**config.mk**
```make
export PLATFORM = asap7
export DESIGN_NAME = interrupt_request_unit
export DESIGN_NICKNAME = d
export VERILOG_FILES = /design/src/rtl/interrupt_request_unit_pkg.sv /design/src/rtl/irq_sync_edge.sv /design/src/rtl/interrupt_request_unit.sv
export SDC_FILE = /design/constraint.sdc
export NUM_CORES = 1
export LEC_CHECK = 0
export ABC_AREA = 1
export BUFFER_PORTS_ARGS = -buffer_cell BUFx2_ASAP7_75t_R
export CAP_MARGIN = 20
export CORE_UTILIZATION = 38
export CORNER = BC
export CTS_CLUSTER_DIAMETER = 8
export CTS_CLUSTER_SIZE = 16
export DETAILED_ROUTE_END_ITERATION = 10
export GPL_ROUTABILITY_DRIVEN = 0
export SYNTH_ARGS = -nofsm -noshare
export SYNTH_HDL_FRONTEND = slang
export SYNTH_SLANG_ARGS = --single-unit
```
**constraint.sdc**
```tcl
# times in ps, capacitances in fF
create_clock -name Clock -period 170 [get_ports Clock]
set_clock_uncertainty 20 [all_clocks]
set_input_delay 8.5 -clock Clock [delete_from_list [all_inputs] [get_ports Clock]]
set_output_delay 8.5 -clock Clock [all_outputs]
set_load 1 [all_outputs]
```
**src/rtl/interrupt_request_unit_pkg.sv**
```systemverilog
// Shared definitions for the interrupt request unit.
//   irsState_t          : FSM state codes (2-bit encoding)
//   TRUE / FALSE        : single-bit constants
//   EV_INT_0 / EV_INT_1 : exception vectors taken for interrupt IDs 0 and 1
//   irqIdToVector()     : maps the IID_Sync value to its exception vector
package interrupt_request_unit_pkg;

  typedef enum logic [1:0] {
    IRS_IDLE = 2'd0,
    IRS_REQ  = 2'd1,
    IRS_HOLD = 2'd2
  } irsState_t;

  localparam logic TRUE  = 1'b1;
  localparam logic FALSE = 1'b0;

  localparam logic [4:0] EV_INT_0 = 5'd16;
  localparam logic [4:0] EV_INT_1 = 5'd17;

  function automatic logic [4:0] irqIdToVector(input logic iid);
    return iid ? EV_INT_1 : EV_INT_0;
  endfunction

endpackage

```
**src/rtl/irq_sync_edge.sv**
```systemverilog
// Single-line synchroniser plus rising-edge detector.
// Ports:
//   Clock   in  core clock
//   Reset   in  synchronous, active-high
//   AsyncIn in  asynchronous interrupt pin
//   Rise    out one-cycle pulse when the synchronised line goes 0 -> 1
module irq_sync_edge #(
  parameter int SYNC_STAGES = 2
) (
  input  logic Clock,
  input  logic Reset,
  input  logic AsyncIn,
  output logic Rise
);

  if (SYNC_STAGES < 2) begin : gBadSyncStages
    $error("irq_sync_edge: SYNC_STAGES must be at least 2");
  end

  logic [SYNC_STAGES-1:0] syncChain;
  logic                   syncPrev;

  always_ff @(posedge Clock) begin
    if (Reset) begin
      syncChain <= '0;
      syncPrev  <= 1'b0;
    end else begin
      syncChain <= {syncChain[SYNC_STAGES-2:0], AsyncIn};
      syncPrev  <= syncChain[SYNC_STAGES-1];
    end
  end

  assign Rise = syncChain[SYNC_STAGES-1] & ~syncPrev;

endmodule

```
**src/rtl/interrupt_request_unit.sv**
```systemverilog
// Interrupt request unit: synchronises two external interrupt pins, latches
// rising edges as pending requests, arbitrates (line 1 wins) and holds a
// registered request/ID towards the exception controller until acknowledged.
// Ports:
//   Clock      in   core clock
//   Reset      in   synchronous, active-high
//   IRQ_Ext    in   [1:0] asynchronous interrupt pins
//   IntEnable  in   [1:0] per-line enable
//   IntAck     in   one-cycle acknowledge while requesting
//   OvrClear   in   clears IntOverrun
//   IRQ_Int    out  registered interrupt request
//   IID_Sync   out  registered ID of the requesting line
//   IntPending out  [1:0] pending flags
//   IntOverrun out  [1:0] sticky overrun flags
//
// state    | meaning
// IRS_IDLE | no request; waits for an enabled pending line
// IRS_REQ  | requesting with a frozen ID until ack or enable withdrawal
// IRS_HOLD | post-ack gap of HOLDOFF_CYCLES before the next request
module interrupt_request_unit
  import interrupt_request_unit_pkg::*;
#(
  parameter int SYNC_STAGES    = 2,
  parameter int HOLDOFF_CYCLES = 3
) (
  input  logic       Clock,
  input  logic       Reset,
  input  logic [1:0] IRQ_Ext,
  input  logic [1:0] IntEnable,
  input  logic       IntAck,
  input  logic       OvrClear,
  output logic       IRQ_Int,
  output logic       IID_Sync,
  output logic [1:0] IntPending,
  output logic [1:0] IntOverrun
);

  if (HOLDOFF_CYCLES < 1 || HOLDOFF_CYCLES > 15) begin : gBadHoldoff
    $error("interrupt_request_unit: HOLDOFF_CYCLES must be within 1..15");
  end

  localparam logic [3:0] HOLD_LOAD = 4'(HOLDOFF_CYCLES - 1);

  irsState_t  state, stateNext;
  logic       lockedId, lockedIdNext;
  logic [3:0] holdCnt, holdCntNext;
  logic [1:0] rise;
  logic [1:0] ackClear;
  logic [1:0] eligible;

  for (genvar n = 0; n < 2; n++) begin : gLine
    irq_sync_edge #(.SYNC_STAGES(SYNC_STAGES)) uSyncEdge (
      .Clock  (Clock),
      .Reset  (Reset),
      .AsyncIn(IRQ_Ext[n]),
      .Rise   (rise[n])
    );
  end

  // Only the line actually being acknowledged is cleared; a fresh edge on
  // that same line in the ack cycle re-sets it below.
  assign ackClear = (IntAck && state == IRS_REQ) ? (2'b01 << lockedId) : 2'b00;
  assign eligible = IntPending & IntEnable;

  always_ff @(posedge Clock) begin
    if (Reset) begin
      IntPending <= 2'b00;
      IntOverrun <= 2'b00;
    end else begin
      IntPending <= (IntPending & ~ackClear) | rise;
      IntOverrun <= (OvrClear ? 2'b00 : IntOverrun) | (rise & IntPending & ~ackClear);
    end
  end

  always_comb begin
    stateNext    = state;
    lockedIdNext = lockedId;
    holdCntNext  = holdCnt;
    case (state)
      IRS_IDLE: begin
        if (|eligible) begin
          stateNext    = IRS_REQ;
          lockedIdNext = eligible[1];
        end
      end
      IRS_REQ: begin
        // Ack wins over a same-cycle enable drop: the interrupt was taken.
        if (IntAck) begin
          stateNext   = IRS_HOLD;
          holdCntNext = HOLD_LOAD;
        end else if (!IntEnable[lockedId]) begin
          stateNext = IRS_IDLE;
        end
      end
      IRS_HOLD: begin
        if (holdCnt == 4'd0) begin
          stateNext = IRS_IDLE;
        end else begin
          holdCntNext = holdCnt - 4'd1;
        end
      end
      default: stateNext = IRS_IDLE;
    endcase
  end

  // IRQ_Int is decoded from the next state so it is a clean flop output
  // that tracks REQ exactly.
  always_ff @(posedge Clock) begin
    if (Reset) begin
      state    <= IRS_IDLE;
      lockedId <= 1'b0;
      holdCnt  <= 4'd0;
      IRQ_Int  <= FALSE;
    end else begin
      state    <= stateNext;
      lockedId <= lockedIdNext;
      holdCnt  <= holdCntNext;
      IRQ_Int  <= (stateNext == IRS_REQ) ? TRUE : FALSE;
    end
  end

  assign IID_Sync = lockedId;

endmodule

```
==> results of run 1 <==
==> per-layer routing <==
layer  global-route usage  vias up  part of all wire
M7                      0        -                 0
M6                      0        0                 0
M5                 0.0224        0             0.043
M4                 0.0191       10             0.053
M3                 0.0847       21              0.46
M2                 0.0882      426              0.44
M1                      -      365                 -
==> report_power, final <==
| group | switching, mW | internal (mW) | total [mW] |
|---|---|---|---|
| sequential | 0.00358 | 0.155 | 0.159 |
| combinational | 0.0210 | 0.0227 | 0.0437 |
| clock | 0.0493 | 0.0635 | 0.113 |
==> registers in the layout, summed over array words and instances (netlist names) <==
name / count
IntOverrun: 2
gLine.uSyncEdge.syncChain: 4
gLine.uSyncEdge.syncPrev: 2
state: 2
holdCnt: 4
IID_Sync: 1
IntPending: 2
==> placed cells by master (no fill, tap or decap) <==
cell,n
BUFx2,39
DFFHQNx1,17
INVx1,14
NOR2x1,14
AOI21x1,11
BUFx3,6
NAND2x1,5
OA21x2,5
OAI21x1,4
AND2x2,3
INVx2,2
NAND3x1,2
NOR2x2,2
INVx5,1
NAND3x2,1
OR4x1,1
AND3x4,1
INVx4,1
XOR2x2,1
AO21x1,1
OR3x1,1
NOR3x1,1
BUFx12,1
==> logic make-up (layout without fill, tap and decap cells) <==
family,after synthesis,in the layout,share of synthesized area
AO/OA/AOI/OAI,21,21,0.195
XOR/XNOR,1,1,0.0133
buffers and inverters,21,64,0.0971
flip-flops,17,17,0.413
AND/OR/NAND/NOR,31,31,0.282
==> per-stage QoR <==
step | area, µm² | util
after global placement | 14.4 | 0.480
final | 16.5 | 0.550
after detailed placement | 14.4 | 0.480
after CTS | 16.5 | 0.550
after global routing | 16.5 | 0.550
after floorplan | 12.0 | -
==> timing repair <==
item,in CTS,in global routing
gates resized for setup,0,0
hold endpoints to repair,17,0
setup buffers,0,0
endpoints found under the setup margin,0,0
hold buffers,23,0
==> cells in the mapped netlist, drive strengths merged <==
cell type	instances
DFFHQN	17
AND3	1
AO21	1
NAND2	5
BUF	3
OR3	1
NAND3	3
OAI21	4
OA21	5
OR4	1
AND2	3
NOR3	1
XOR2	1
NOR2	16
AOI21	11
INV	18
==> worst max-delay path, stage by stage (launching register included) <==
cell      delay, ps
DFFHQNx1         59
NOR2x2           23
INVx4             9
AOI21x1          12
NOR2x2           13
OA21x2           18
==> area by class of cell <==
type	instances	area, µm²	share of cell area
multi-input cells	53	5.89	0.356
flip-flops and latches	17	4.96	0.300
repair buffers	42	3.15	0.190
well taps	40	1.17	0.0705
inverters	18	0.919	0.0556
clock buffers	4	0.452	0.0273
==> final timing paths <==
path                                                                  from                                         end  slack [ps]  depth (start not counted)
worst min register to register  gLine[1].uSyncEdge.syncChain[0]$_SDFF_PP0_  gLine[1].uSyncEdge.syncChain[1]$_SDFF_PP0_          14                          1
worst min-delay path                                                 Reset                       IID_Sync$_SDFFE_PP0P_           4                          6
worst max register to register                         state[1]$_SDFF_PP0_                     holdCnt[0]$_SDFFE_PP0P_           9                          5
worst max-delay path                                   state[1]$_SDFF_PP0_                     holdCnt[0]$_SDFFE_PP0P_           9                          5
==> results by group, run 1 <==
Outcome
  – Run status: finished clean

Critical path
  – Crit path max fanout: 4
  – Critical path class: flop to flop
  – Crit end category: flop
  – Crit path required time: 178 ps
  – CP startpoint kind: flop
  – CP arrival: 169 ps

Die
  – Initial Utilization: 0.400
  – Total core area: 30.0 µm²
  – Row count: 20
  – Io pins: 14
  – Die Ht: 7.62 µm
  – Die Wd: 7.62 µm
  – Die footprint: 58.1 µm²

Global routing
  – Global route overflow: 0
  – Largest net degree at the start of global routing: 11
  – Vias in the first global route: 834
  – First-pass GRT wire length: 324 µm
  – Tot GR Track Use: 0.0436

Placed design
  – PortBufs: 13
  – Worst slack, placed: 4.73 ps
  – Cells after DPL: 147
  – Hpwl dp: 139 µm

Routing
  – DR WL/cell: 1.08 µm
  – Iteration-0 DRC Markers: 11
  – 1st-pass router iterations: 2
  – WL M2: 83 µm
  – M3 Routed Length: 86 µm
  – M4 routed WL: 10 µm
  – Vias: 822
  – Routed WL: 188 µm
  – Drt drc: 0
  – Number of routed nets with antenna violations: 0
  – Via/cell ratio: 4.72

Finish
  – Area Overhead vs Synth: 37.6%
  – Ant. Diodes: 0
  – Finished Layout Cells: 174
  – Final net count: 143
  – Fill cell count: 152
  – Share of cells above drive strength 1: 0.470

STA
  – Fin. max-slew vios: 0
  – Peak Freq: 6210 MHz
  – Rel. slew slack: 0.846
  – Slew of the pin with the lowest slew margin: 49.2 ps
  – RSZ-0062 raised after global routing: no
  – Setup tns final: 0 ps
  – Final Setup Violations: 0
  – WHS: 3.82 ps
  – Final setup margin: 9.03 ps
  – Final-report hold violation count: 0
  – Final worst path period share: 0.947
  – Final min period: 161 ps

Clock network
  – Clock buffer depth: 2
  – Clk Latency, worst-skew pair: 33 ps
  – Clock sinks: 17
  – Clock transition at path regs: 22 ps
  – CTS Root Buffer Type: BUFx2
  – H-Tree Depth: 1
  – CTS tree: built
  – Total CTS buffers: 3

Yosys
  – Syn Inst Count: 91
  – Synth top area share: 0.413
  – Synth top area cells: DFFHQNx1 41%, AOI21x1 11%, NOR2x1 10%
  – Unique masters post-synth: 22
  – Synthesized flop and latch total: 17
  – Ys Warns: 1
  – Dominant cell type by area after synthesis: DFFHQNx1
  – Syn nets: 99
  – Sequential-to-total area share from yosys stat: 0.413
  – Syn Area/Cell: 0.132 µm²
  – Area of the mapped netlist: 12.0 µm²

Worst hold path
  – Hold Crit Class: primary input to flop

Power
  – Leak: 10.1 nW
  – Pwr/cell area: 19,100 nW/µm²
  – Tot Pwr: 0.315 mW
  – Peak supply drop: 10.2 mV

Job
  – Number of max-cap violations: 0
Power figures use the tool's default switching activity.
==> inputs of run 2 (changes only) <==
REMOVE_ABC_BUFFERS = 1   (was unset)
==> run 2 against run 1 <==
First-iteration DRC count decreased by 64%. Non-clock buffer count up 1. Combinational power hardly changed. Utilization rose by 0.83 points. Fmax decreased by 1.2%. Sequential power about the same. Die area unchanged. Clock power rose by 39%. Largest power group unchanged.
==> results by group, run 2 (synthesis gave the netlist of run 1 again) <==
STA
  – WHS: 6.45 ps
  – Final Setup Violations: 0
  – Peak Freq: 6140 MHz
  – Rel. slew slack: 0.843
  – Slew of the pin with the lowest slew margin: 50.4 ps
  – Final worst path period share: 0.958
  – Fin. max-slew vios: 0
  – Final min period: 163 ps
  – RSZ-0062 raised after global routing: no
  – Setup tns final: 0 ps
  – Final-report hold violation count: 0

Critical path
  – Crit path required time: 174 ps
  – CP startpoint kind: flop
  – Crit path max fanout: 4
  – CP arrival: 167 ps
  – Critical path class: flop to flop
  – Crit end category: flop

Global routing
  – Global route overflow: 0
  – First-pass GRT wire length: 328 µm
  – Largest net degree at the start of global routing: 13
  – Vias in the first global route: 851
  – Tot GR Track Use: 0.0428

Finish
  – Ant. Diodes: 0
  – Share of cells above drive strength 1: 0.474
  – Biggest regs: gLine.uSyncEdge.syncChain x4, holdCnt x4
  – Multi-input gate area: 5.89 µm²
  – Finished Core Util: 0.559
  – Commonest non-fill, non-tap cells in the layout: 42 x BUFx2, 17 x DFFHQNx1, 14 x INVx1, 14 x NOR2x1, 11 x AOI21x1
  – Sequential cell area: 4.96 µm²
  – Commonest non-fill, non-tap cell in the layout: BUFx2
  – Fill cell count: 166
  – Final net count: 144
  – Finished Layout Cells: 175
  – Area Overhead vs Synth: 39.7%

Routing
  – Number of routed nets with antenna violations: 0
  – Via/cell ratio: 4.86
  – Vias: 850
  – Routed WL: 180 µm
  – 1st-pass router iterations: 2
  – DR WL/cell: 1.03 µm
  – Iteration-0 DRC Markers: 4
  – Drt drc: 0

Worst hold path
  – Hold Crit Class: primary input to flop

Placed design
  – Hpwl dp: 132 µm
  – PortBufs: 13
  – Cells after DPL: 145

Clock network
  – Clk Latency, worst-skew pair: 34 ps
  – H-Tree Depth: 1
  – Setup Buffers After CTS: 0
  – CTS tree: built
  – Post-CTS Resized: 0
  – CTS Root Buffer Type: BUFx2
  – Clock sinks: 17
  – Total CTS buffers: 3
  – Clock transition at path regs: 24 ps
  – Clock buffer depth: 2

Power
  – Peak supply drop: 16.7 mV
  – Leak: 10.3 nW
  – Tot Pwr: 0.359 mW
  – Pwr/cell area: 21,400 nW/µm²

Outcome
  – Run status: finished clean

Die
  – Initial Utilization: 0.400
  – Io pins: 14
  – Total core area: 30.0 µm²
  – Row count: 20
  – Die footprint: 58.1 µm²
  – Die Wd: 7.62 µm
  – Die Ht: 7.62 µm

Job
  – Number of max-cap violations: 0
-- run 2: cell count changes in the layout (fill, tap and decap cells not counted), sizes merged --
cell,delta
BUF,+1
-- run 2: power by group --
group	switching (mW)	leakage [nW]	internal [mW]
clock network	0.0552	0.587	0.102
logic	0.0207	6.96	0.0226
registers	0.00382	2.78	0.155
-- run 2: repair_timing --
action | CTS | global route
hold buffers | 26 | 0
endpoints found under the setup margin | 0 | 0
endpoints found under the hold margin | 17 | 0
-- run 2: worst paths after layout --
kind                                              startpoint                                          to  slack, ps  depth (start not counted)
setup / recovery                         state[1]$_SDFF_PP0_                     holdCnt[3]$_SDFFE_PP0P_          7                          4
setup reg to reg                         state[1]$_SDFF_PP0_                     holdCnt[3]$_SDFFE_PP0P_          7                          4
hold reg to reg   gLine[1].uSyncEdge.syncChain[0]$_SDFF_PP0_  gLine[1].uSyncEdge.syncChain[1]$_SDFF_PP0_         14                          1
hold / removal                                        IntAck                     holdCnt[3]$_SDFFE_PP0P_          6                          6
-- run 2: area by class of cell --
| type | instances | share of cell area |
|---|---|---|
| flip-flops and latches | 17 | 0.295 |
| clock buffers | 4 | 0.0391 |
| repair buffers | 43 | 0.190 |
| well taps | 40 | 0.0695 |
| multi-input cells | 53 | 0.351 |
| inverters | 18 | 0.0547 |
-- run 2: routing by layer --
layer | GRT usage | routed length, µm | vias up
M4 | 0.0177 | 9 | 7
M7 | 0 | 0 | -
M6 | 0 | 0 | 0
M5 | 0.0166 | 6 | 0
M2 | 0.0907 | 77 | 456
M1 | - | - | 367
M3 | 0.0847 | 86 | 20
-- run 2: critical path: stages (launching register included) --
cell and delay, ps:
DFFHQNx1 59, NOR2x2 23, BUFx3 20, OR3x1 23, AOI21x1 8
-- run 2: per-stage QoR --
stage	setup slack, ps	cell area [µm²]
finish	7.15	16.8
global route	2.27	16.8
detailed placement	5.47	14.2
global placement	7.86	14.2
CTS	7.02	16.8
floorplan	7.74	11.8
